$ cat src/rtl/frame_rate_pkg.sv
// Shared mode codes, vtotal defaults and schedule geometry for the
// variable-frame-rate scheduler.
package frame_rate_pkg;

  localparam int unsigned SLOT_COUNT = 8;
  localparam int unsigned NIBBLE_W   = 4;
  localparam int unsigned SLOT_W     = 3;
  localparam int unsigned VTOTAL_W   = 13;

  typedef enum logic [NIBBLE_W-1:0] {
    FR_30  = 4'd0,
    FR_60  = 4'd1,
    FR_90  = 4'd2,
    FR_120 = 4'd3,
    FR_144 = 4'd4
  } fr_mode_e;

  localparam logic [NIBBLE_W-1:0] FR_MODE_MAX = 4'd4;

  localparam logic [VTOTAL_W-1:0] VTOTAL30_DEF  = 13'd5280;
  localparam logic [VTOTAL_W-1:0] VTOTAL60_DEF  = 13'd2640;
  localparam logic [VTOTAL_W-1:0] VTOTAL90_DEF  = 13'd1760;
  localparam logic [VTOTAL_W-1:0] VTOTAL120_DEF = 13'd1320;
  localparam logic [VTOTAL_W-1:0] VTOTAL144_DEF = 13'd1100;

  typedef enum logic {
    ST_IDLE = 1'b0,
    ST_PEND = 1'b1
  } sched_state_e;

endpackage

$ cat src/rtl/fr_vtotal_lut.sv
// Mode code to vtotal lookup; unknown codes fall back to the 144 Hz timing
// and raise the invalid flag.
module fr_vtotal_lut
  import frame_rate_pkg::*;
#(
  parameter logic [VTOTAL_W-1:0] VTOTAL30  = VTOTAL30_DEF,
  parameter logic [VTOTAL_W-1:0] VTOTAL60  = VTOTAL60_DEF,
  parameter logic [VTOTAL_W-1:0] VTOTAL90  = VTOTAL90_DEF,
  parameter logic [VTOTAL_W-1:0] VTOTAL120 = VTOTAL120_DEF,
  parameter logic [VTOTAL_W-1:0] VTOTAL144 = VTOTAL144_DEF
) (
  input  logic [NIBBLE_W-1:0] mode,
  output logic [VTOTAL_W-1:0] vtotal,
  output logic                invalid
);

  always_comb begin
    invalid = 1'b0;
    vtotal  = VTOTAL144;
    case (mode)
      FR_30:   vtotal = VTOTAL30;
      FR_60:   vtotal = VTOTAL60;
      FR_90:   vtotal = VTOTAL90;
      FR_120:  vtotal = VTOTAL120;
      FR_144:  vtotal = VTOTAL144;
      default: invalid = 1'b1;
    endcase
  end

endmodule

$ cat src/rtl/frame_rate_sched.sv
// Per-frame refresh-rate scheduler: steps an 8-slot mode schedule at each
// frame_end; new schedules wait in a shadow register until a frame boundary.
module frame_rate_sched
  import frame_rate_pkg::*;
#(
  parameter logic [VTOTAL_W-1:0] VTOTAL30   = VTOTAL30_DEF,
  parameter logic [VTOTAL_W-1:0] VTOTAL60   = VTOTAL60_DEF,
  parameter logic [VTOTAL_W-1:0] VTOTAL90   = VTOTAL90_DEF,
  parameter logic [VTOTAL_W-1:0] VTOTAL120  = VTOTAL120_DEF,
  parameter logic [VTOTAL_W-1:0] VTOTAL144  = VTOTAL144_DEF,
  parameter logic [NIBBLE_W-1:0] RESET_MODE = 4'd4
) (
  input  logic                                clk,
  input  logic                                reset,
  input  logic                                frame_end,
  input  logic                                sched_valid,
  output logic                                sched_ready,
  input  logic [SLOT_COUNT*NIBBLE_W-1:0]      sched_modes,
  input  logic [SLOT_W-1:0]                   sched_len,
  output logic [NIBBLE_W-1:0]                 fr_mode,
  output logic [VTOTAL_W-1:0]                 vtotal,
  output logic [SLOT_W-1:0]                   slot,
  output logic                                pending,
  output logic                                mode_err,
  output logic [15:0]                         frame_cnt
);

  sched_state_e                    state_reg, state_next;
  logic [SLOT_COUNT*NIBBLE_W-1:0]  shadow_modes_reg, active_modes_reg;
  logic [SLOT_W-1:0]               shadow_len_reg, active_len_reg;
  logic [SLOT_W-1:0]               slot_reg, slot_next;
  logic [NIBBLE_W-1:0]             fr_mode_reg;
  logic [VTOTAL_W-1:0]             vtotal_reg;
  logic                            mode_err_reg;
  logic [15:0]                     frame_cnt_reg;

  logic                            accept;
  logic                            take_shadow;
  logic [SLOT_W-1:0]               last_slot;
  logic [SLOT_COUNT*NIBBLE_W-1:0]  modes_sel;
  logic [NIBBLE_W-1:0]             nib_arr [SLOT_COUNT];
  logic [NIBBLE_W-1:0]             next_nibble;
  logic [VTOTAL_W-1:0]             lut_vtotal;
  logic                            lut_invalid;

  always_ff @(posedge clk) begin
    if (reset) state_reg <= ST_IDLE;
    else       state_reg <= state_next;
  end

  always_comb begin
    state_next = state_reg;
    case (state_reg)
      ST_IDLE: if (sched_valid) state_next = ST_PEND;
      ST_PEND: if (frame_end)   state_next = ST_IDLE;
      default: state_next = ST_IDLE;
    endcase
  end

  always_comb begin
    sched_ready = (state_reg == ST_IDLE);
    pending     = (state_reg == ST_PEND);
  end

  assign accept      = sched_valid && (state_reg == ST_IDLE);
  assign take_shadow = frame_end && (state_reg == ST_PEND);
  // A length of 0 encodes 8 slots; the 3-bit wrap of len-1 yields 7 for free.
  assign last_slot   = active_len_reg - 3'd1;
  assign slot_next   = take_shadow ? '0
                     : (slot_reg == last_slot) ? '0 : slot_reg + 3'd1;
  assign modes_sel   = take_shadow ? shadow_modes_reg : active_modes_reg;

  generate
    for (genvar gi = 0; gi < SLOT_COUNT; gi++) begin : g_nib
      assign nib_arr[gi] = modes_sel[gi*NIBBLE_W +: NIBBLE_W];
    end
  endgenerate

  assign next_nibble = nib_arr[slot_next];

  fr_vtotal_lut #(
    .VTOTAL30  (VTOTAL30),
    .VTOTAL60  (VTOTAL60),
    .VTOTAL90  (VTOTAL90),
    .VTOTAL120 (VTOTAL120),
    .VTOTAL144 (VTOTAL144)
  ) u_lut (
    .mode    (next_nibble),
    .vtotal  (lut_vtotal),
    .invalid (lut_invalid)
  );

  always_ff @(posedge clk) begin
    if (reset) begin
      shadow_modes_reg <= '0;
      shadow_len_reg   <= '0;
      active_modes_reg <= {SLOT_COUNT{RESET_MODE}};
      active_len_reg   <= 3'd1;
      slot_reg         <= '0;
      fr_mode_reg      <= RESET_MODE;
      vtotal_reg       <= VTOTAL144;
      mode_err_reg     <= 1'b0;
      frame_cnt_reg    <= '0;
    end else begin
      if (accept) begin
        shadow_modes_reg <= sched_modes;
        shadow_len_reg   <= sched_len;
      end
      if (take_shadow) begin
        active_modes_reg <= shadow_modes_reg;
        active_len_reg   <= shadow_len_reg;
      end
      if (frame_end) begin
        slot_reg      <= slot_next;
        fr_mode_reg   <= lut_invalid ? FR_MODE_MAX : next_nibble;
        vtotal_reg    <= lut_vtotal;
        frame_cnt_reg <= frame_cnt_reg + 16'd1;
      end
      mode_err_reg <= frame_end && lut_invalid;
    end
  end

  assign fr_mode   = fr_mode_reg;
  assign vtotal    = vtotal_reg;
  assign slot      = slot_reg;
  assign mode_err  = mode_err_reg;
  assign frame_cnt = frame_cnt_reg;

endmodule

$ cat config.mk
export PLATFORM = asap7
export DESIGN_NAME = frame_rate_sched
export DESIGN_NICKNAME = d
export VERILOG_FILES = /design/src/rtl/frame_rate_pkg.sv /design/src/rtl/fr_vtotal_lut.sv /design/src/rtl/frame_rate_sched.sv
export SDC_FILE = /design/constraint.sdc
export NUM_CORES = 1
export LEC_CHECK = 0
export BUFFER_PORTS_ARGS = -buffer_cell BUFx4_ASAP7_75t_R
export CORE_ASPECT_RATIO = 0.5
export CORE_UTILIZATION = 45
export CORNER = WC
export CTS_CLUSTER_SIZE = 8
export DETAILED_ROUTE_END_ITERATION = 7
export GPL_TIMING_DRIVEN = 0
export PLACE_DENSITY = 0.69
export SYNTH_ARGS = -nofsm -noshare
export SYNTH_HDL_FRONTEND = slang
export SYNTH_SLANG_ARGS = --single-unit
$ cat constraint.sdc
# times in ps, capacitances in fF
create_clock -name clk -period 760 [get_ports clk]
set_input_delay 114 -clock clk [delete_from_list [all_inputs] [get_ports clk]]
set_output_delay 114 -clock clk [all_outputs]
set_load 1 [all_outputs]
$ cat asap7_excerpts/config.mk
# Some lines of asap7/config.mk
# The design's config.mk overrides what is set with ?=.
export DONT_USE_CELLS          = *x1p*_ASAP7* *xp*_ASAP7*
export DONT_USE_CELLS          += SDF* ICG*
export IO_PLACER_H             ?= M4
export IO_PLACER_V             ?= M5
export PLACE_DENSITY ?= 0.60
export MIN_ROUTING_LAYER       ?= M2
export MIN_CLK_ROUTING_LAYER   ?= M4
export MAX_ROUTING_LAYER       ?= M7
$ cat asap7_excerpts/tech.lef
# Some lines of asap7/lef/asap7_tech_1x_201209.lef
LAYER M1
  TYPE ROUTING ;
  DIRECTION VERTICAL ;
  PITCH 0.036 ;
  WIDTH 0.018 ;
END M1
LAYER M2
  TYPE ROUTING ;
  DIRECTION HORIZONTAL ;
  WIDTH 0.018 ;
  PITCH 0.045 0.036 ;
END M2
LAYER M3
  TYPE ROUTING ;
  DIRECTION VERTICAL ;
  PITCH 0.036 ;
  WIDTH 0.018 ;
END M3
LAYER M4
  TYPE ROUTING ;
  DIRECTION HORIZONTAL ;
  PITCH 0.048 ;
  WIDTH 0.024 ;
END M4
LAYER M5
  TYPE ROUTING ;
  DIRECTION VERTICAL ;
  PITCH 0.048 ;
  WIDTH 0.024 ;
END M5
LAYER M6
  TYPE ROUTING ;
  DIRECTION HORIZONTAL ;
  PITCH 0.064 ;
  WIDTH 0.032 ;
END M6
LAYER M7
  TYPE ROUTING ;
  DIRECTION VERTICAL ;
  PITCH 0.064 ;
  WIDTH 0.032 ;
  TYPE ROUTING ;
  DIRECTION VERTICAL ;
END M7
# Some lines of asap7/lef/asap7sc7p5t_28_R_1x_220121a.lef
SITE asap7sc7p5t
  CLASS CORE ;
  SIZE 0.054 BY 0.270 ;
END asap7sc7p5t
$ cat asap7_excerpts/setRC.tcl
# Some lines of asap7/setRC.tcl
# kohm/um and fF/um, for estimates until the routed wires are extracted.
set_layer_rc -layer M2 -resistance 4.62311E-02 -capacitance 1.84542E-01
set_layer_rc -layer M3 -resistance 3.63251E-02 -capacitance 1.53955E-01
set_layer_rc -layer M4 -resistance 2.03083E-02 -capacitance 1.89434E-01
set_layer_rc -layer M5 -resistance 1.93005E-02 -capacitance 1.71593E-01
set_layer_rc -layer M6 -resistance 1.18619E-02 -capacitance 1.76146E-01
set_layer_rc -layer M7 -resistance 1.25311E-02 -capacitance 1.47030E-01
set_wire_rc -signal -resistance 3.23151E-02 -capacitance 1.73323E-01
set_wire_rc -clock -resistance 5.13971E-02 -capacitance 1.44549E-01
$ cat asap7_excerpts/cells.lib
/* Excerpt of the cell library that the flow read, with its values unchanged. Cells: for some kinds
   of gate, the type with the most instances after synthesis. It also covers part of the worst setup
   path after synthesis. Delay tables are given for some arcs of that path, cut to the rows and
   columns near its slews and loads. Of an arc's conditions, only those that set its delay on the
   path are kept. All files have the units and conditions of the first. Other cells, attributes and
   tables are omitted. */
/* asap7/lib/NLDM/asap7sc7p5t_INVBUF_RVT_SS_nldm_220122.lib.gz */
library (asap7sc7p5t_INVBUF_RVT_SS_nldm_211120) {
  delay_model : table_lookup;
  capacitive_load_unit (1,ff);
  leakage_power_unit : "1pW";
  time_unit : "1ps";
  voltage_unit : "1V";
  input_threshold_pct_fall : 50;
  input_threshold_pct_rise : 50;
  nom_temperature : 100;
  nom_voltage : 0.63;
  output_threshold_pct_fall : 50;
  output_threshold_pct_rise : 50;
  slew_lower_threshold_pct_fall : 10;
  slew_lower_threshold_pct_rise : 10;
  slew_upper_threshold_pct_fall : 90;
  slew_upper_threshold_pct_rise : 90;
  operating_conditions (PVT_0P63V_100C) {
    process : 1;
    temperature : 100;
    voltage : 0.63;
  }
  lu_table_template (delay_template_7x7_x1) {
    variable_1 : input_net_transition;
    variable_2 : total_output_net_capacitance;
  }
  cell (BUFx2_ASAP7_75t_R) {
    area : 0.0729;
    leakage_power () {
      value : 1885.9;
    }
    pin (Y) {
      direction : output;
      function : "A";
    }
    pin (A) {
      direction : input;
      capacitance : 0.5065;
      rise_capacitance : 0.5065;
      fall_capacitance : 0.506375;
    }
  }
  cell (BUFx6f_ASAP7_75t_R) {
    area : 0.1458;
    pin (Y) {
      direction : output;
      function : "A";
      timing () {
        related_pin : "A";
        timing_sense : positive_unate;
        timing_type : combinational;
        cell_rise (delay_template_7x7_x1) {
          index_1 ("5, 10");
          index_2 ("5.76, 11.52");
          values ( \
            "24.3213, 31.0418", \
            "26.2877, 32.9521" \
          );
        }
      }
    }
    pin (A) {
      direction : input;
      capacitance : 1.11924;
      rise_capacitance : 1.11924;
      fall_capacitance : 1.11802;
    }
  }
  cell (INVx3_ASAP7_75t_R) {
    area : 0.0729;
    pin (Y) {
      direction : output;
      function : "!A";
      timing () {
        related_pin : "A";
        timing_sense : negative_unate;
        timing_type : combinational;
        cell_fall (delay_template_7x7_x1) {
          index_1 ("10, 20, 40, 80");
          index_2 ("2.88, 5.76, 11.52");
          values ( \
            "10.7849, 15.5199, 24.868", \
            "14.3869, 19.3142, 28.6378", \
            "19.5175, 26.2252, 36.3408", \
            "26.2912, 36.0137, 49.9321" \
          );
        }
      }
    }
    pin (A) {
      direction : input;
      capacitance : 1.64217;
      rise_capacitance : 1.64217;
      fall_capacitance : 1.6398;
    }
  }
}
/* asap7/lib/NLDM/asap7sc7p5t_OA_RVT_SS_nldm_211120.lib.gz */
library (asap7sc7p5t_OA_RVT_SS_nldm_211120) {
  cell (OA211x2_ASAP7_75t_R) {
    area : 0.11664;
    leakage_power () {
      value : 2244.72;
    }
    pin (Y) {
      direction : output;
      function : "(A1 * B * C) + (A2 * B * C)";
    }
    pin (A1) {
      direction : input;
      capacitance : 0.452518;
      rise_capacitance : 0.450054;
      fall_capacitance : 0.452518;
    }
    pin (A2) {
      direction : input;
      capacitance : 0.481403;
      rise_capacitance : 0.481403;
      fall_capacitance : 0.480953;
    }
    pin (B) {
      direction : input;
      capacitance : 0.364942;
      rise_capacitance : 0.364942;
      fall_capacitance : 0.359935;
    }
    pin (C) {
      direction : input;
      capacitance : 0.375156;
      rise_capacitance : 0.375156;
      fall_capacitance : 0.368269;
    }
  }
}
/* asap7/lib/NLDM/asap7sc7p5t_SEQ_RVT_SS_nldm_220123.lib */
library (asap7sc7p5t_SEQ_RVT_SS_nldm_220123) {
  cell (DFFHQNx1_ASAP7_75t_R) {
    area : 0.2916;
    leakage_power () {
      value : 3148.24;
    }
    pin (QN) {
      direction : output;
      function : "IQN";
    }
    pin (CLK) {
      direction : input;
      capacitance : 0.446638;
      rise_capacitance : 0.446567;
      fall_capacitance : 0.446638;
    }
    pin (D) {
      direction : input;
      capacitance : 0.524726;
      rise_capacitance : 0.524726;
      fall_capacitance : 0.518657;
    }
    ff (IQN,IQNN) {
      clocked_on : "CLK";
      next_state : "!D";
    }
  }
}
/* asap7/lib/NLDM/asap7sc7p5t_SIMPLE_RVT_SS_nldm_211120.lib.gz */
library (asap7sc7p5t_SIMPLE_RVT_SS_nldm_211120) {
  lu_table_template (delay_template_7x7_x1) {
    variable_1 : input_net_transition;
    variable_2 : total_output_net_capacitance;
  }
  cell (AND2x2_ASAP7_75t_R) {
    area : 0.08748;
    pin (Y) {
      direction : output;
      function : "(A * B)";
      timing () {
        related_pin : "B";
        timing_sense : positive_unate;
        timing_type : combinational;
        cell_rise (delay_template_7x7_x1) {
          index_1 ("20, 40");
          index_2 ("1.44, 2.88");
          values ( \
            "32.8624, 38.5289", \
            "39.1545, 44.7979" \
          );
        }
      }
    }
    pin (A) {
      direction : input;
      capacitance : 0.447496;
      rise_capacitance : 0.447496;
      fall_capacitance : 0.437154;
    }
    pin (B) {
      direction : input;
      capacitance : 0.490388;
      rise_capacitance : 0.489888;
      fall_capacitance : 0.490388;
    }
  }
  cell (NAND2x1_ASAP7_75t_R) {
    area : 0.08748;
    leakage_power () {
      value : 1019.9;
    }
    pin (Y) {
      direction : output;
      function : "(!A) + (!B)";
    }
    pin (A) {
      direction : input;
      capacitance : 0.924899;
      rise_capacitance : 0.924899;
      fall_capacitance : 0.89242;
    }
    pin (B) {
      direction : input;
      capacitance : 0.924444;
      rise_capacitance : 0.924352;
      fall_capacitance : 0.924444;
    }
  }
  cell (OR3x1_ASAP7_75t_R) {
    area : 0.08748;
    pin (Y) {
      direction : output;
      function : "(A) + (B) + (C)";
      timing () {
        related_pin : "A";
        timing_sense : positive_unate;
        timing_type : combinational;
        cell_fall (delay_template_7x7_x1) {
          index_1 ("5, 10, 20");
          index_2 ("2.88, 5.76");
          values ( \
            "54.8203, 70.3233", \
            "55.5728, 71.062", \
            "57.772, 73.2835" \
          );
        }
      }
    }
    pin (A) {
      direction : input;
      capacitance : 0.549179;
      rise_capacitance : 0.549179;
      fall_capacitance : 0.548439;
    }
    pin (B) {
      direction : input;
      capacitance : 0.510903;
      rise_capacitance : 0.504309;
      fall_capacitance : 0.510903;
    }
    pin (C) {
      direction : input;
      capacitance : 0.511424;
      rise_capacitance : 0.50249;
      fall_capacitance : 0.511424;
    }
  }
  cell (OR4x1_ASAP7_75t_R) {
    area : 0.10206;
    pin (Y) {
      direction : output;
      function : "(A) + (B) + (C) + (D)";
      timing () {
        related_pin : "D";
        timing_sense : positive_unate;
        timing_type : combinational;
        cell_fall (delay_template_7x7_x1) {
          index_1 ("20, 40, 80, 160");
          index_2 ("0.72, 1.44, 2.88, 5.76");
          values ( \
            "59.705, 66.0229, 76.118, 92.8381", \
            "62.8918, 69.2171, 79.3043, 96.0238", \
            "68.3739, 74.7798, 84.9038, 101.72", \
            "75.2236, 81.9544, 92.5313, 109.861" \
          );
        }
      }
    }
    pin (A) {
      direction : input;
      capacitance : 0.553988;
      rise_capacitance : 0.553988;
      fall_capacitance : 0.55117;
    }
    pin (B) {
      direction : input;
      capacitance : 0.50988;
      rise_capacitance : 0.503481;
      fall_capacitance : 0.50988;
    }
    pin (C) {
      direction : input;
      capacitance : 0.505853;
      rise_capacitance : 0.497947;
      fall_capacitance : 0.505853;
    }
    pin (D) {
      direction : input;
      capacitance : 0.524946;
      rise_capacitance : 0.515291;
      fall_capacitance : 0.524946;
    }
  }
  cell (OR5x1_ASAP7_75t_R) {
    area : 0.11664;
    pin (Y) {
      direction : output;
      function : "(A) + (B) + (C) + (D) + (E)";
      timing () {
        related_pin : "E";
        timing_sense : positive_unate;
        timing_type : combinational;
        cell_fall (delay_template_7x7_x1) {
          index_1 ("20, 40, 80, 160");
          index_2 ("2.88, 5.76");
          values ( \
            "91.9709, 110.042", \
            "95.0801, 113.129", \
            "100.183, 118.266", \
            "107.078, 125.597" \
          );
        }
      }
    }
    pin (A) {
      direction : input;
      capacitance : 0.483058;
      rise_capacitance : 0.483058;
      fall_capacitance : 0.480976;
    }
    pin (B) {
      direction : input;
      capacitance : 0.434739;
      rise_capacitance : 0.428503;
      fall_capacitance : 0.434739;
    }
    pin (C) {
      direction : input;
      capacitance : 0.433194;
      rise_capacitance : 0.425076;
      fall_capacitance : 0.433194;
    }
    pin (D) {
      direction : input;
      capacitance : 0.434474;
      rise_capacitance : 0.424912;
      fall_capacitance : 0.434474;
    }
    pin (E) {
      direction : input;
      capacitance : 0.47167;
      rise_capacitance : 0.461119;
      fall_capacitance : 0.47167;
    }
  }
  cell (XNOR2x1_ASAP7_75t_R) {
    area : 0.17496;
    pin (Y) {
      direction : output;
      function : "(A * B) + (!A * !B)";
      timing () {
        related_pin : "B";
        timing_sense : negative_unate;
        timing_type : combinational;
        when : "!A";
        cell_rise (delay_template_7x7_x1) {
          index_1 ("20, 40, 80");
          index_2 ("0.72, 1.44");
          values ( \
            "18.6137, 23.3377", \
            "22.6811, 28.1263", \
            "28.1517, 34.8393" \
          );
        }
      }
    }
    pin (A) {
      direction : input;
      capacitance : 1.3931;
      rise_capacitance : 1.38115;
      fall_capacitance : 1.3931;
    }
    pin (B) {
      direction : input;
      capacitance : 1.40192;
      rise_capacitance : 1.39616;
      fall_capacitance : 1.40192;
    }
  }
}
The excerpt's cells in the synthesized netlist:

Cells by type
* DFFHQNx1: count 103, total area 30.035 um^2
* BUFx2: count 99, total area 7.217 um^2
* NAND2x1: count 75, total area 6.561 um^2
* OA211x2: count 57, total area 6.648 um^2
* OR3x1: count 13, total area 1.137 um^2
* AND2x2: count 10, total area 0.875 um^2
* OR4x1: count 7, total area 0.714 um^2
* OR5x1: count 2, total area 0.233 um^2
* XNOR2x1: count 1, total area 0.175 um^2
* BUFx6f: count 1, total area 0.146 um^2
* INVx3: count 1, total area 0.073 um^2
* other types (22): count 219, total area 19.887 um^2
* all cells: count 588, total area 73.702 um^2

Cell delays on the worst setup path before layout:

Ideal clock, no wire load.

* path type: input to register
* input arrival: 114.0 ps

Arcs
* BUFx6f: arc A->Y, transitions rise->rise, input transition 0.0 ps, fanout 10, output load 6.77 fF, arc delay 23.5 ps
* INVx3: arc A->Y, transitions rise->fall, input transition 22.2 ps, fanout 7, output load 4.47 fF, arc delay 17.8 ps
* OR3x1: arc A->Y, transitions fall->fall, input transition 19.7 ps, fanout 5, output load 3.18 fF, arc delay 59.3 ps
* OR4x1: arc D->Y, transitions fall->fall, input transition 42.9 ps, fanout 6, output load 3.42 fF, arc delay 82.8 ps
* OR4x1: arc D->Y, transitions fall->fall, input transition 49.6 ps, fanout 4, output load 2.41 fF, arc delay 77.3 ps
* OR5x1: arc E->Y, transitions fall->fall, input transition 40.2 ps, fanout 5, output load 3.18 fF, arc delay 97.0 ps
* OR4x1: arc D->Y, transitions fall->fall, input transition 52.0 ps, fanout 2, output load 1.90 fF, arc delay 74.1 ps
* XNOR2x1: arc B->Y, transitions fall->rise, input transition 35.0 ps, fanout 1, output load 0.49 fF, arc delay 20.0 ps
* AND2x2: arc B->Y, transitions rise->rise, input transition 23.8 ps, fanout 1, output load 0.52 fF, arc delay 30.5 ps

* arrival time: 596.4 ps
* data required time: 731.8 ps
* slack: 135.4 ps

==> results.env <==
RESULT_OF_THE_RUN='finished, final reports clean'
GRT_OVERFLOW_TOTAL=0
REG2REG_SETUP_SLACK_PS=73
NUMBER_OF_WARNING_MESSAGES_IN_THE_YOSYS_LOG=1
NUMBER_OF_GLOBAL_ROUTE_VIAS_BEFORE_REPAIR=4791
DESIGN.FINAL.NETS=713
POWER_FRAC_CLOCK=0.309
PATH_CLK_SLEW_PS=47
WORSTPATHARRIVAL_PS=767
REMAINING_DRC_ERRORS=0
IO_BUFFERS=73
DETAILED_PLACE_HPWL_UM=1140
FLOORPLAN.DIE.HEIGHT_UM=11.0
P_SWITCHING_W=0.0000837
LIST_OF_CELLS_TRAVERSED_BY_THE_CRITICAL_PATH='INVx2, NAND2x1, BUFx2, BUFx2, AND3x1, AO21x1, AO22x1, AND4x1, AO32x1, BUFx2'
POST-ROUTE-CELL-AREA_UM2=86.1
WORST_PATH_MOST_REPEATED_CELL='BUFx2'
GRT_FIRST_PASS_WIRELENGTH_UM=2360
CP_SLOWEST_CELL='DFFHQNx1'
GRT.TOTAL_USAGE=0.0837
FINALWORSTPATHREQUIREDPERIOD_PS=687
POWER_LEAKAGE_nW=1140
WORST_PIN_SLEW_PS=133
CTS_MAX_PATH_BUFFERS=2
SEQ_POWER_SHARE=0.455
CLOCK_SINK_COUNT=103
RSZ0062_AT_GRT='no'
UPPER_CLOCK_FREQUENCY_LIMIT_GHz=1.46
FLOORPLAN.INITIALDENSITY=0.459
CRITICAL_PATH_CLASS='register to register'
NUMCTSBUFFERS=9
NUMBER_OF_DRC_VIOLATIONS_AFTER_DETAILED_ROUTING_ITERATION_0=86
TIMING.MAX_SLEW.REL_SLACK=0.583
POST_ROUTE_SKEW_PS=8.40
CORE_BOX_AREA_UM2=161
SYNTH_AREA_UM2=73.7
PLACED_CELL_AREA_UM2=83.2
WORSTSETUPSTARTPOINTTYPE='register'
PLACEMENTROWS=33
DIE_AREA_UM2=222
WL_M3_UM=670
POWER.DENSITY_nW_PER_UM2=3630
CRIT_START='pending'
WORSTREG2REGEND='vtotal[9]'
CLOCK-ROOT-BUFFER='BUFx4'
VIAS_PER_CELL=7.01
DRT_PRE_ANTENNA_ITERS=4
GRT_START_MAX_NET_PINS=18
HOLD_SLACK_PS=90.5
HOLD_VIOLATIONS=0
REPORT.FINAL.SETUP_VIOL=0
MAXCAPVIOLCOUNT=0
TIMING_MAX_TRANSITION_VIOLATIONS_FINAL=0
CP_MAX_FO=10
CLK-INSERTION-DELAY-LATE_PS=99
TOP_LEVEL_PORTS=78
HOLDCRITPATHCLASS='register to register'
DRIVE_GT1_FRAC=0.424
FINAL_CORE_UTILIZATION=0.535
FINAL.SETUP.TNS_PS=0
DETAIL_ROUTE.WIRELENGTH.M2_UM=666
CP_SLOWEST_STAGE_DELAY_PS=113
SYNTH_SEQUENTIAL_AREA_RATIO=0.408
ENDPOINT='vtotal[9]'
CTS_TREE='done'
CTS_RESIZED=0
WL_M4_UM=136
P_SW_FRAC=0.268
HOLD_BUF_COUNT_CTS=0
CTS.HTREE.LEVELS=3
ROUTED_WIRELENGTH_UM=1510
DIE_W_UM=20.1
DIODES=0
INTERNAL_POWER_COMPONENT_W=0.000228
SYNTH.AVG_CELL_AREA_UM2=0.125
SYN_TO_FINAL_GROWTH_PCT=16.8
ROUTED_WIRE_LENGTH_PER_INSTANCE_UM=2.03
WORST_R2R_PATH_DEPTH=10
GLOBALPLACE.CONGESTION=0.585
TIMING.CRITICAL_PATH.REQUIRED_PS=840
YS_SEQ_ELEMENTS=103
CP-END-KIND='register'
CTS.REPAIR_TIMING.SETUP_BUFFER_COUNT=0
POWER.IR.VDD_WORST_mV=1.42
DETAILROUTE.VIA_COUNT=5225
POST_SYNTH_INST_COUNT=588
WORSTREG2REGSTART='pending'
FINAL_ANTENNA_NET_COUNT=0
YOSYS.CELL_TYPES.COUNT=33
COMBPWRFRAC=0.236
LAYOUT_WORST_PATH_CYCLE_SHARE=0.904
[power groups by stage]
stage	logic, W	registers (W)	clock network (W)
global route	0.0000769	0.000143	0.000101
detailed placement	0.0000732	0.000148	0
floorplan	0.0000578	0.000147	0
finish	0.0000738	0.000142	0.0000965
global placement	0.0000727	0.000148	0
CTS	0.0000734	0.000142	0.0000977
[logic make-up after synthesis]
family / count (synthesis) / share of synthesized area
and+or+nand+nor: 188 / 0.234
AOI/OAI and AO/OA: 127 / 0.198
buffers and inverters: 158 / 0.136
xor gates and xnor gates: 11 / 0.0241
other: 1 / 0.000593
DFF: 103 / 0.408
[critical path, delay by kind of cell, from the launching register on]
kind	cells	cell delay [ps]
flip-flops	1	113
buffers and inverters	4	229
AND/OR/NAND/NOR	3	192
AO/OA/AOI/OAI	3	130
[layout make-up]
type,instances,area [um^2]
Fill cell,850,74.6
Multi-Input combinational cell,326,33.6
Sequential cell,103,30.0
Buffer,102,7.54
Timing Repair Buffer,73,7.45
Inverter,56,2.49
Clock buffer,14,2.46
Tap cell,66,1.92
Clock inverter,2,0.423
Tie cell,3,0.131
[cells in the mapped netlist]
master    instances  area [um^2]
XNOR2x2           8         1.28
BUFx6f            1        0.146
NOR2x1           16         1.40
AO221x1           2        0.292
NOR3x1            3        0.481
OA211x2          57         6.65
OAI21x1           6        0.700
XNOR2x1           1        0.175
DFFHQNx1        103         30.0
INVx3             1       0.0729
NAND3x1           2        0.321
AND4x1           17         1.74
OR4x1             7        0.714
AO32x1            5        0.583
AOI221x1          2        0.408
AOI211x1          6         1.05
NAND2x1          75         6.56
INVx2             1       0.0583
AND3x1           32         2.80
AND2x2           10        0.875
OR2x2            11        0.962
AOI21x1          13         1.52
OA21x2            7        0.714
AOI22x1           1        0.146
OR5x1             2        0.233
AO21x1           26         2.27
BUFx2            99         7.22
AO22x1            2        0.262
TIELOx1           1       0.0437
BUFx3             2        0.175
XOR2x2            2        0.321
INVx1            54         2.36
OR3x1            13         1.14
[layout by cell type (no fill, tap or decap), types with 13 or more instances in the layout]
cell type and n:
INVx1 54, BUFx4 82, AND4x1 17, DFFHQNx1 103, NAND2x1 75, AND3x1 32
OR3x1 13, BUFx2 99, OA211x2 57, AO21x1 26, AOI21x1 13, NOR2x1 16
[metal layers]
metal	global-route usage	up-vias	part of all wire
M7	0	-	0
M6	0	0	0
M4	0.0223	53	0.090
M3	0.157	296	0.44
M5	0.0194	0	0.026
M2	0.209	2786	0.44
M1	-	2090	-
[worst min-delay path by stage]
stage	startpoint	endpoint	slack [ps]	cells after the start
2_1_floorplan	active_modes_reg[11]	active_modes_reg[11]	87	1
3_3_place_gp	active_modes_reg[11]	active_modes_reg[11]	89	1
3_5_place_dp	active_modes_reg[11]	active_modes_reg[11]	89	1
4_1_cts	frame_end	active_modes_reg[27]	88	4
5_1_grt	frame_end	active_modes_reg[19]	89	4
6_report	active_modes_reg[11]	active_modes_reg[11]	90	1
[stage by stage]
step / cells / setup WS (ps) / power [W]
after global routing: 745 / 52.2 / 0.000320
after CTS: 745 / 79.1 / 0.000313
final: 745 / 73.0 / 0.000313
after global placement: 729 / 87.0 / 0.000220
after detailed placement: 729 / 83.0 / 0.000221
after floorplan: 590 / 135 / 0.000204
No activity file was read; power rests on OpenSTA's default activity.
